[src/rtl/uart_bus_bridge.sv]
// uart_bus_bridge
// Core-side initiator for the UART peripheral's FIFO interface. It turns
// single-cycle CPU load/store strobes into TX-FIFO push pulses and RX-FIFO
// pop requests, behind a byte-wide register map:
//   addr 0 TXDATA (W), addr 1 RXDATA (R), addr 2 STATUS (R, clears flags),
//   addr 3 reserved (or IRQ_EN when the option is built in).
// STATUS layout: bit0 = RX data available, bit1 = rx_underflow (sticky),
//                bit2 = tx_drop (sticky), bits[7:3] = 0.
// Optional feature: define UART_BRIDGE_IRQ_EN to add o_uart_bridge_irq and a
// read/write IRQ_EN register at address 3 (bits[2:0] mask the STATUS bits).
module uart_bus_bridge #(
    parameter int TIMEOUT = 1024,
    parameter int CNT_W   = $clog2(TIMEOUT + 1)
) (
    input  logic       i_uart_bridge_clk,
    input  logic       i_uart_bridge_rst_n,
    input  logic [1:0] i_uart_bridge_addr,
    input  logic       i_uart_bridge_wen,
    input  logic       i_uart_bridge_ren,
    input  logic [7:0] i_uart_bridge_wdata,
    output logic [7:0] o_uart_bridge_rdata,
    output logic       o_uart_bridge_rvalid,
    output logic       o_uart_bridge_busy,
`ifdef UART_BRIDGE_IRQ_EN
    output logic       o_uart_bridge_irq,
`endif
    output logic       o_uart_tx_valid,
    output logic [7:0] o_uart_tx_pdata,
    input  logic       i_uart_fifo_full,
    output logic       o_uart_rx_request,
    input  logic [7:0] i_uart_rx_pdata,
    input  logic       i_uart_rx_empty
);

    typedef enum logic [1:0] {
        S_IDLE    = 2'd0,
        S_TX_WAIT = 2'd1,
        S_TX_PUSH = 2'd2,
        S_RX_POP  = 2'd3
    } state_t;

    localparam logic [1:0] A_TXDATA = 2'd0;
    localparam logic [1:0] A_RXDATA = 2'd1;
    localparam logic [1:0] A_STATUS = 2'd2;
    localparam logic [1:0] A_RSVD   = 2'd3;

    // TIMEOUT = 0 yields a zero-width CNT_W; keep at least one bit so the
    // counter stays legal (it is never compared in that configuration).
    localparam int            CW       = (CNT_W > 0) ? CNT_W : 1;
    localparam logic [CW-1:0] CNT_LAST = CW'((TIMEOUT > 0) ? (TIMEOUT - 1) : 0);

    state_t        r_state;
    state_t        w_state_nxt;
    logic [CW-1:0] r_cnt;
    logic          r_busy;
    logic          r_tx_valid;
    logic          r_rx_request;
    logic          r_rvalid;
    logic [7:0]    r_tx_pdata;
    logic [7:0]    r_rdata;
    logic          r_tx_drop;
    logic          r_rx_under;

    logic          w_accept;
    logic          w_wr;
    logic          w_rd;
    logic          w_tx_wr;
    logic          w_timeout;
    logic          w_drop_set;
    logic          w_under_set;
    logic          w_status_rd;
    logic          w_cfg_wr;
    logic          w_busy_nxt;
    logic          w_tx_valid_nxt;
    logic          w_rx_req_nxt;
    logic [7:0]    w_rdata_nxt;

`ifdef UART_BRIDGE_IRQ_EN
    logic [2:0]    r_irq_en;
    logic          r_irq;
`endif

    // Strobes are only honoured while not busy; a write wins over a read.
    assign w_accept    = ~r_busy;
    assign w_wr        = w_accept & i_uart_bridge_wen;
    assign w_rd        = w_accept & i_uart_bridge_ren & ~i_uart_bridge_wen;
    assign w_tx_wr     = w_wr & (i_uart_bridge_addr == A_TXDATA);
    assign w_timeout   = (TIMEOUT != 0) && (r_cnt == CNT_LAST);
    assign w_drop_set  = (r_state == S_TX_WAIT) & i_uart_fifo_full & w_timeout;
    assign w_under_set = w_rd & (i_uart_bridge_addr == A_RXDATA) & i_uart_rx_empty;
    assign w_status_rd = w_rd & (i_uart_bridge_addr == A_STATUS);

`ifdef UART_BRIDGE_IRQ_EN
    assign w_cfg_wr = w_wr & (i_uart_bridge_addr == A_RSVD);
`else
    assign w_cfg_wr = 1'b0;
`endif

    // State register; reset discards any pending push or pop.
    always_ff @(posedge i_uart_bridge_clk or negedge i_uart_bridge_rst_n) begin
        if (!i_uart_bridge_rst_n) begin
            r_state <= S_IDLE;
        end else begin
            r_state <= w_state_nxt;
        end
    end

    // Next-state logic: accept in IDLE, wait out back-pressure, single-cycle push/pop.
    always_comb begin
        w_state_nxt = r_state;
        case (r_state)
            S_IDLE: begin
                if (w_tx_wr) begin
                    w_state_nxt = S_TX_WAIT;
                end else if (w_rd && (i_uart_bridge_addr == A_RXDATA) && !i_uart_rx_empty) begin
                    w_state_nxt = S_RX_POP;
                end
            end
            S_TX_WAIT: begin
                if (!i_uart_fifo_full) begin
                    w_state_nxt = S_TX_PUSH;
                end else if (w_timeout) begin
                    w_state_nxt = S_IDLE;
                end
            end
            S_TX_PUSH: w_state_nxt = S_IDLE;
            S_RX_POP:  w_state_nxt = S_IDLE;
            default:   w_state_nxt = S_IDLE;
        endcase
    end

    // Output decode from the next state so the outputs below come straight off flops.
    always_comb begin
        w_busy_nxt     = (w_state_nxt != S_IDLE) | w_cfg_wr;
        w_tx_valid_nxt = (w_state_nxt == S_TX_PUSH);
        w_rx_req_nxt   = (w_state_nxt == S_RX_POP);
    end

    // Read-data mux for the register selected by an accepted read strobe.
    always_comb begin
        w_rdata_nxt = 8'h00;
        case (i_uart_bridge_addr)
            A_RXDATA: w_rdata_nxt = i_uart_rx_empty ? 8'h00 : i_uart_rx_pdata;
            A_STATUS: w_rdata_nxt = {5'b0, r_tx_drop, r_rx_under, ~i_uart_rx_empty};
`ifdef UART_BRIDGE_IRQ_EN
            A_RSVD:   w_rdata_nxt = {5'b0, r_irq_en};
`endif
            default:  w_rdata_nxt = 8'h00;
        endcase
    end

    // Registered handshake outputs.
    always_ff @(posedge i_uart_bridge_clk or negedge i_uart_bridge_rst_n) begin
        if (!i_uart_bridge_rst_n) begin
            r_busy       <= 1'b0;
            r_tx_valid   <= 1'b0;
            r_rx_request <= 1'b0;
        end else begin
            r_busy       <= w_busy_nxt;
            r_tx_valid   <= w_tx_valid_nxt;
            r_rx_request <= w_rx_req_nxt;
        end
    end

    // TX byte latch, timeout counter, read data and sticky flags (set beats clear).
    always_ff @(posedge i_uart_bridge_clk or negedge i_uart_bridge_rst_n) begin
        if (!i_uart_bridge_rst_n) begin
            r_tx_pdata <= 8'h00;
            r_cnt      <= '0;
            r_rdata    <= 8'h00;
            r_rvalid   <= 1'b0;
            r_tx_drop  <= 1'b0;
            r_rx_under <= 1'b0;
        end else begin
            r_rvalid <= w_rd;
            if (w_tx_wr) begin
                r_tx_pdata <= i_uart_bridge_wdata;
                r_cnt      <= '0;
            end else if ((r_state == S_TX_WAIT) && i_uart_fifo_full && !w_timeout) begin
                r_cnt <= r_cnt + CW'(1);
            end
            if (w_rd) begin
                r_rdata <= w_rdata_nxt;
            end
            r_tx_drop  <= w_drop_set  | (r_tx_drop  & ~w_status_rd);
            r_rx_under <= w_under_set | (r_rx_under & ~w_status_rd);
        end
    end

`ifdef UART_BRIDGE_IRQ_EN
    // IRQ enable register and level interrupt, re-evaluated every cycle.
    always_ff @(posedge i_uart_bridge_clk or negedge i_uart_bridge_rst_n) begin
        if (!i_uart_bridge_rst_n) begin
            r_irq_en <= 3'b000;
            r_irq    <= 1'b0;
        end else begin
            if (w_cfg_wr) begin
                r_irq_en <= i_uart_bridge_wdata[2:0];
            end
            r_irq <= |(r_irq_en & {r_tx_drop, r_rx_under, ~i_uart_rx_empty});
        end
    end

    assign o_uart_bridge_irq = r_irq;
`endif

    assign o_uart_bridge_rdata  = r_rdata;
    assign o_uart_bridge_rvalid = r_rvalid;
    assign o_uart_bridge_busy   = r_busy;
    assign o_uart_tx_valid      = r_tx_valid;
    assign o_uart_tx_pdata      = r_tx_pdata;
    assign o_uart_rx_request    = r_rx_request;

endmodule

[config.mk]
export PLATFORM = ihp-sg13g2
export DESIGN_NAME = uart_bus_bridge
export DESIGN_NICKNAME = d
export VERILOG_FILES = /design/src/rtl/uart_bus_bridge.sv
export SDC_FILE = /design/constraint.sdc
export NUM_CORES = 1
export LEC_CHECK = 0
export ABC_AREA = 1
export BUFFER_PORTS_ARGS = -buffer_cell sg13g2_buf_2
export CAP_MARGIN = 20
export CELL_PAD_IN_SITES_DETAIL_PLACEMENT = 1
export CELL_PAD_IN_SITES_GLOBAL_PLACEMENT = 2
export CORE_MARGIN = 20
export CORE_UTILIZATION = 38
export CTS_BUF_LIST = sg13g2_buf_8
export CTS_CLUSTER_SIZE = 5
export DETAILED_ROUTE_END_ITERATION = 10
export GPL_ROUTABILITY_DRIVEN = 0
export PLACE_DENSITY_LB_ADDON = 0.1
export SLEW_MARGIN = 20
export SYNTH_ARGS = -nofsm -noshare
export SYNTH_HDL_FRONTEND = slang
export SYNTH_SLANG_ARGS = --single-unit
[constraint.sdc]
create_clock -name i_uart_bridge_clk -period 4.15 [get_ports i_uart_bridge_clk]
set_clock_uncertainty 0.05 [all_clocks]
set_input_delay 1.245 -clock i_uart_bridge_clk [delete_from_list [all_inputs] [get_ports i_uart_bridge_clk]]
set_output_delay 1.245 -clock i_uart_bridge_clk [all_outputs]
set_load 0.02 [all_outputs]
==> impl_metrics.tcl, run 1 <==
set metrics [dict create \
    rsz0062_at_grt "false" \
    tapcell.inserted 0 \
    yosysWarnings 1 \
    combPwrFrac_pct 13.2 \
    slew_violations 0 \
    ios 44 \
    path_clk_slew_ns 0.03 \
    p_seq_share_pct 59.5 \
    grt_pass1_wl_microns 8770 \
    postCtsSetupBuffers 0 \
    wl_metal4_microns 52 \
    drive_gt1_share_pct 24.5 \
    synth.distinct_cells 20 \
    first_pass_iters 4 \
    fill_cells 503 \
    finalSetupViolCount 0 \
    p_sw_mw 0.185 \
    seq_area_frac_synth_pct 58.9 \
    fp.dieArea_sq_um 16300 \
    setup_tns_ns 0 \
    drv_cap 0 \
    path_max_fanout 8 \
    grt_pass1_vias 1389 \
    instances_no_fill 237 \
    cts_tree "built" \
    fin_crit_ns 2.31 \
    dp_hpwl_microns 4700 \
    rrSetupSlack_ns 2.22 \
    final_cell_mix "buf_2 (43), inv_1 (37), dfrbpq_1 (35)" \
    hold_path_class "register to register" \
    final_area_sq_um 3570 \
    wl_metal2_microns 3380 \
    insertion_delay_ns 0.17 \
    regArea_sq_um 1710 \
    worstSetupEndpointType "register" \
    tightestPinTransition_ns 0.346 \
    die_x_microns 128 \
    place_area_sq_um 3330 \
    drt-initial-drc-count 43 \
    fanout_violations 0 \
    ys_ff_latch 35 \
    wl_metal3_microns 2450 \
    grt_max_degree 9 \
    post-route-drc-count 0 \
    clkSinkCount 35 \
    dieHeight_microns 128 \
    power_density_nw_per_um2 263 \
    cts_hold_buf 0 \
    dr_total_vias 1329 \
    syn_nets 197 \
    swShare_pct 19.7 \
    finalNetCount 258 \
    ir_worst_vdd_mv 1.56 \
    critPathLaunchType "primary input" \
    final_common_cell "buf_2" \
    hold_viol 0 \
    cts_resized 0 \
    io_buffer_count 43 \
    worstPathArrival_ns 2.30 \
    h-tree-depth 3 \
    syn_area_sq_um 2910 \
    fmax_mhz 433 \
    postRouteAntennaNets 0 \
    overflow 0 \
    criticalPathCategory "primary input to register" \
    power.share.clock_pct 27.3 \
    synth_cells 173 \
    start_util_pct 40.3 \
    syn_avg_cell_area_sq_um 16.8 \
    via_per_inst 5.61 \
    root_buffer "buf_8" \
    numCtsBuffers 9 \
    antenna_found_initial 0 \
    max-slew-margin-rel_pct 86.2 \
    areaGrowthSynthToFinish_pct 22.6 \
    placementRows 22 \
    post-route-period-util_pct 55.7 \
    internal_power_mw 0.753 \
    dp_cells 223 \
    p_leak_nw 224 \
    outcome "finished, final reports clean" \
    n_antenna_cell 0 \
    cp.required_ns 4.14 \
    clockBufferDepth 2 \
    grt.total_usage_pct 5.06 \
    fp.coreArea_sq_um 7220 \
    multi_input_area_sq_um 976 \
    totalWireLength_microns 5880 \
    wire_per_inst_microns 24.8 \
]
## metrics by stage
step | setup WS (ns) | power (mW) | utilization [%] | hold slack, ns
6_report | 1.84 | 0.939 | 49.4 | 0.239
2_1_floorplan | 1.94 | 0.631 | - | 0.207
5_1_grt | 1.66 | 0.974 | 49.4 | 0.260
4_1_cts | 1.84 | 0.950 | 49.4 | 0.244
3_3_place_gp | 1.73 | 0.683 | 46.1 | 0.220
3_5_place_dp | 1.66 | 0.690 | 46.1 | 0.236
## critical path, cell delays in order
cell and delay (ns):
buf_2 0.06, inv_1 0.05, nand3_1 0.18, inv_1 0.20, nand3_1 0.15, nor2_2 0.10
buf_1 0.18, a22oi_1 0.09, o21ai_1 0.05
## area by class of cell
class                   count  share of cell area, %
clock inverters             5                  0.763
multi-input cells         103                   27.4
clock buffers               9                   5.95
inverters                  32                   4.88
flip-flops and latches     35                   48.1
repair buffers             53                   13.0
## logic make-up (layout without fill, tap and decap cells)
group,after synthesis,after routing,synth area share (%)
mux,8,8,4.99
flops,35,35,58.9
xor+xnor,1,1,0.499
simple gates,81,81,23.9
buf+inv,35,99,7.54
compound gates,13,13,4.11
## synth_stat cells, drive strengths merged
library cell | instances | share of area (%)
nor3 | 11 | 3.9
nand4 | 5 | 1.9
nor4 | 1 | 0.75
o21ai | 11 | 3.4
nor2 | 11 | 2.9
and2 | 1 | 0.31
dfrbpq | 35 | 59
a21oi | 1 | 0.31
nand3 | 16 | 5.0
inv | 32 | 6.0
xnor2 | 1 | 0.50
a22oi | 1 | 0.37
mux2 | 8 | 5.0
buf | 3 | 1.6
nand2 | 36 | 9.2
## power groups by stage
stage               Clock, mW  Sequential, mW  Combinational, mW
floorplan                   0           0.579             0.0521
global placement            0           0.560              0.123
detailed placement          0           0.564              0.126
CTS                     0.263           0.560              0.127
global route            0.273           0.564              0.137
finish                  0.256           0.559              0.124
## worst paths after layout
path / startpoint / endpoint / cells past startpoint
worst min register to register: r_cnt[10] / r_cnt[10] / 2
min in group asynchronous: i_uart_bridge_rst_n / r_cnt[0] / 1
worst min-delay path: r_cnt[10] / r_cnt[10] / 2
max in group asynchronous: i_uart_bridge_rst_n / o_uart_bridge_rdata[7] / 3
worst max-delay path: i_uart_bridge_wen / o_uart_bridge_rdata[2] / 9
worst max register to register: r_cnt[0] / r_cnt[6] / 11
## state kept, by name, summed over array words and instances (netlist names)
name                  cells
o_uart_bridge_rvalid      1
r_cnt                    11
o_uart_tx_pdata           8
r_tx_drop                 1
o_uart_bridge_rdata       8
r_rx_under                1
r_state                   2
o_uart_rx_request         1
o_uart_bridge_busy        1
o_uart_tx_valid           1
## layer usage
layer	track usage, %	part of all wire [%]	up-vias
Metal1	-	-	707
Metal2	13.5	57	607
Metal3	7.51	42	15
Metal4	0	0.89	0
Metal5	0	0	-
No activity file was read; power rests on OpenSTA's default activity.
==> inputs of run 2 (changes only) <==
Settings changed: CORE_UTILIZATION 38 to 32.
Clock period 4.15 ns to 1.9 ns, I/O delays scaled along.
==> run 2 against run 1 <==
  * Wire length grew 5.7%
  * Hold slack lost 0.0043 ns
  * Largest cell class unchanged
  * Global-route usage decreased by 0.10 points
  * Combinational power rose by 120%
==> impl_metrics.tcl, run 2 (synthesis gave the netlist of run 1 again) <==
set metrics [dict create \
    outcome "finished, final reports clean" \
    hold_viol 0 \
    overflow 0 \
    die_x_microns 135 \
    finalSetupViolCount 0 \
    critPathLaunchType "primary input" \
    fmax_mhz 650 \
    ios 44 \
    placementRows 24 \
    worstPathArrival_ns 1.54 \
    postCtsSetupBuffers 0 \
    start_util_pct 33.8 \
    fp.coreArea_sq_um 8620 \
    ir_worst_vdd_mv 3.58 \
    cp.required_ns 1.90 \
    grt_pass1_wl_microns 9610 \
    worstSetupEndpointType "register" \
    post-route-drc-count 0 \
    numCtsBuffers 9 \
    max-slew-margin-rel_pct 87.1 \
    tightestPinTransition_ns 0.324 \
    final_area_sq_um 3610 \
    p_leak_nw 307 \
    totalWireLength_microns 6210 \
    dp_hpwl_microns 5050 \
    first_pass_iters 4 \
    place_area_sq_um 3370 \
    areaGrowthSynthToFinish_pct 24.1 \
    path_clk_slew_ns 0.03 \
    final_cell_mix "buf_2 (43), inv_1 (37), dfrbpq_1 (35)" \
    n_antenna_cell 0 \
    clkSinkCount 35 \
    dieHeight_microns 135 \
    via_per_inst 5.67 \
    root_buffer "buf_8" \
    drt-initial-drc-count 43 \
    fanout_violations 0 \
    setup_tns_ns 0 \
    antenna_found_initial 0 \
    grt_max_degree 9 \
    crit_path_max_incr_delay_ns 0.18 \
    clockBufferDepth 2 \
    cts_tree "built" \
    slew_violations 0 \
    post-route-period-util_pct 80.9 \
    p_total_mw 2.05 \
    rsz0062_at_grt "false" \
    power_density_nw_per_um2 568 \
    cts_resized 0 \
    dr_total_vias 1372 \
    cpMostUsedCell "nand3_1" \
    io_buffer_count 43 \
    grt.total_usage_pct 4.95 \
    insertion_delay_ns 0.17 \
    tapcell.inserted 0 \
    instances_no_fill 242 \
    critical_path_buf_inv_count 4 \
    cp_slowest_cell "buf_1" \
    final_common_cell "buf_2" \
    wire_per_inst_microns 25.7 \
    cts_hold_buf 0 \
    top_register "r_cnt" \
    largest_reg_flops 11 \
    hold_path_class "register to register" \
    fp.dieArea_sq_um 18300 \
    postRouteAntennaNets 0 \
    h-tree-depth 3 \
    finalNetCount 263 \
    fin_crit_ns 1.54 \
    dp_cells 228 \
    drive_gt1_share_pct 24.4 \
    drv_cap 0 \
    criticalPathCategory "primary input to register" \
    path_cells "buf_2 -> inv_1 -> nand3_1 -> inv_1 -> nand3_1 -> nor2_2 -> buf_1 -> nand2_1 -> nand3_1" \
    grt_pass1_vias 1489 \
    path_max_fanout 8 \
    cp_top_family "simple AND/OR/NAND/NOR gates" \
]
==> run 2: cell types whose count changed in the layout (fill, tap and decap cells not counted), sizes merged <==
cell  before  now
buf       62   67
==> run 2: worst register-to-register path, stage by stage, from the launching register on <==
cell	delay, ns
dfrbpq_1	0.20
nand2_2	0.10
nor3_2	0.12
nand4_1	0.21
nor3_2	0.18
nand3_1	0.17
nand2_2	0.10
buf_4	0.13
inv_1	0.06
nand2_1	0.04
nand2_1	0.05
==> run 2: path summary, 6_finish.rpt <==
| kind | end | startpoint | cells after the start | slack, ns |
|---|---|---|---|---|
| worst max-delay path | o_uart_bridge_rdata[0] | i_uart_bridge_wen | 9 | 0.36 |
| worst min-delay path | o_uart_tx_valid | r_state[1] | 1 | 0.23 |
| worst max register to register | r_cnt[7] | r_cnt[0] | 10 | 0.38 |
| worst min register to register | o_uart_tx_valid | r_state[1] | 1 | 0.23 |
| max in group asynchronous | o_uart_bridge_rdata[2] | i_uart_bridge_rst_n | 2 | 0.92 |
| min in group asynchronous | r_rx_under | i_uart_bridge_rst_n | 1 | 0.57 |
==> run 2: stage by stage <==
step	hold WS [ns]	utilization, %	setup WS (ns)
floorplan	0.207	-	0.367
global placement	0.225	39.1	0.282
detailed placement	0.233	39.1	0.195
CTS	0.240	41.9	0.356
global route	0.252	41.9	0.204
finish	0.235	41.9	0.363
==> run 2: metal layers <==
layer	up-vias	global-route usage [%]	routed length, microns
Metal1	726	-	-
Metal2	631	12.9	3400
Metal3	15	7.59	2750
Metal4	0	0	66
Metal5	-	0	0
==> run 2: area by class of cell <==
cell class              count  area (sq um)
clock buffers               9           212
clock inverters             5          27.2
fillers                   620          5010
inverters                  32           174
multi-input cells         103           976
flip-flops and latches     35          1710
repair buffers             58           506
==> run 2: power breakdown <==
part / internal, mW / switching (mW) / total, mW
clock: 0.355 / 0.200 / 0.555
sequential: 1.17 / 0.0484 / 1.22
combinational: 0.122 / 0.155 / 0.277
==> inputs of run 3 (changes only) <==
Clock period 1.9 ns to 1.3 ns, I/O delays scaled along.
==> run 3 against run 2 <==
  * The run now ends with setup timing unresolved
  * First-iteration DRC count rose by 37%
  * Wire length rose by 2.0%
  * Final area rose by 5.1%
  * Highest routed layer unchanged
==> impl_metrics.tcl, run 3 (synthesis gave the netlist of run 1 again) <==
set metrics [dict create \
    outcome "finished with violations" \
    violations "setup timing" \
    fin_crit_ns 1.32 \
    finalNetCount 279 \
    start_util_pct 33.8 \
    root_buffer "buf_8" \
    tightestPinTransition_ns 0.212 \
    wire_per_inst_microns 24.4 \
    p_total_mw 3.05 \
    n_antenna_cell 0 \
    post-route-drc-count 0 \
    worstPathArrival_ns 1.32 \
    cp.required_ns 1.30 \
    overflow 0 \
    cts_hold_buf 0 \
    finalSetupViolCount 6 \
    swShare_pct 20.2 \
    post-route-period-util_pct 102 \
    dieHeight_microns 135 \
    final_cell_mix "buf_2 (49), inv_1 (37), nand2_1 (34)" \
    numCtsBuffers 9 \
    criticalPathCategory "register to register" \
    h-tree-depth 3 \
    fanout_violations 0 \
    fp.dieArea_sq_um 18300 \
    final_common_cell "buf_2" \
    fmax_mhz 756 \
    postRouteAntennaNets 0 \
    insertion_delay_ns 0.17 \
    placementRows 24 \
    place_area_sq_um 3530 \
    drv_cap 0 \
    grt.total_usage_pct 5.10 \
    first_pass_iters 4 \
    antenna_found_initial 0 \
    die_x_microns 135 \
    p_leak_nw 295 \
    dp_hpwl_microns 5170 \
    grt_pass1_wl_microns 9910 \
    grt_max_degree 9 \
    hold_path_class "register to register" \
    totalWireLength_microns 6330 \
    io_buffer_count 43 \
    power_density_nw_per_um2 805 \
    slew_violations 0 \
    drt-initial-drc-count 59 \
    top_register "r_cnt" \
    via_per_inst 5.22 \
    p_seq_share_pct 58.7 \
    ir_worst_vdd_mv 5.96 \
    fp.coreArea_sq_um 8620 \
    ios 44 \
    worstSetupEndpointType "register" \
    finalWorstSetupSlack_ns -0.0222 \
    final_area_sq_um 3800 \
    wl_metal3_microns 2490 \
    hold_viol 0 \
    critPathLaunchType "register" \
    drive_gt1_share_pct 27.7 \
    wl_metal4_microns 106 \
    clkSinkCount 35 \
    tapcell.inserted 0 \
    rsz0062_at_grt "true" \
    areaGrowthSynthToFinish_pct 30.4 \
    p_sw_mw 0.618 \
    grt_pass1_vias 1495 \
    internal_power_mw 2.44 \
    power.share.clock_pct 27.4 \
    path_max_fanout 6 \
    combPwrFrac_pct 13.9 \
    dr_total_vias 1357 \
    largest_reg_flops 11 \
    max-slew-margin-rel_pct 91.5 \
    cts_tree "built" \
    setup_tns_ns -0.0885 \
    path_clk_slew_ns 0.03 \
    clockBufferDepth 2 \
    fill_cells 623 \
    wl_metal2_microns 3740 \
]
## run 3: cell count changes in the layout (fill, tap and decap cells not counted), moves of 2 or more
cell | previous run | this run
buf_1 | 14 | 21
buf_2 | 43 | 49
buf_8 | 9 | 11
dfrbpq_1 | 35 | 33
dfrbpq_2 | 0 | 2
inv_2 | 0 | 2
## run 3: what timing repair did
action                     4_1_cts  5_1_grt
setup endpoints to repair        7       14
setup buffers                    3        0
pin swaps                        1        2
resized for setup                1        0
## run 3: stage by stage
stage	std cells	hold slack, ns	utilization [%]	setup slack (ns)
5_1_grt	260	0.246	44.0	-0.151
4_1_cts	260	0.230	44.0	-0.0281
3_5_place_dp	242	0.226	40.9	-0.0983
2_1_floorplan	173	0.207	-	-0.0406
3_3_place_gp	242	0.223	40.9	-0.0157
6_report	260	0.231	44.0	-0.0222
## run 3: path summary, 6_finish.rpt
check	start	endpoint	slack, ns	cells after the start
worst max register to register	r_cnt[0]	r_cnt[7]	-0.02	10
min in group asynchronous	i_uart_bridge_rst_n	r_cnt[9]	0.39	1
worst min register to register	r_state[1]	o_uart_tx_valid	0.23	1
worst max-delay path	r_cnt[0]	r_cnt[7]	-0.02	10
worst min-delay path	r_state[1]	o_uart_tx_valid	0.23	1
max in group asynchronous	i_uart_bridge_rst_n	o_uart_tx_pdata[2]	0.49	3
## run 3: final cells by class
cell class	count	area, sq um	share of cell area [%]
Clock buffer	9	212	5.59
Clock inverter	7	38.1	1.00
Inverter	32	178	4.68
Multi-Input combinational cell	103	976	25.7
Sequential cell	35	1720	45.3
Timing Repair Buffer	74	673	17.7
## run 3: metal layers
layer	global-route usage [%]	share of wire, %	up-vias
Metal5	0	0	-
Metal4	0	1.7	0
Metal3	7.09	39	14
Metal1	-	-	757
Metal2	14.2	59	586
## run 3: power groups by stage
stage	logic, mW	registers, mW	clock network (mW)
after floorplan	0.167	1.85	0
after global placement	0.423	1.80	0
after detailed placement	0.435	1.81	0
after CTS	0.437	1.80	0.857
after global routing	0.471	1.81	0.897
final	0.426	1.79	0.836
## run 3: critical path, cell delays in order (launching register included)
cell and delay (ns):
dfrbpq_2 0.19, nand2_2 0.06, nor3_2 0.12, nand4_1 0.18
nor3_2 0.13, nand3_1 0.13, nand2_2 0.07, buf_4 0.11
inv_1 0.06, nand2_1 0.04, nand2_1 0.05
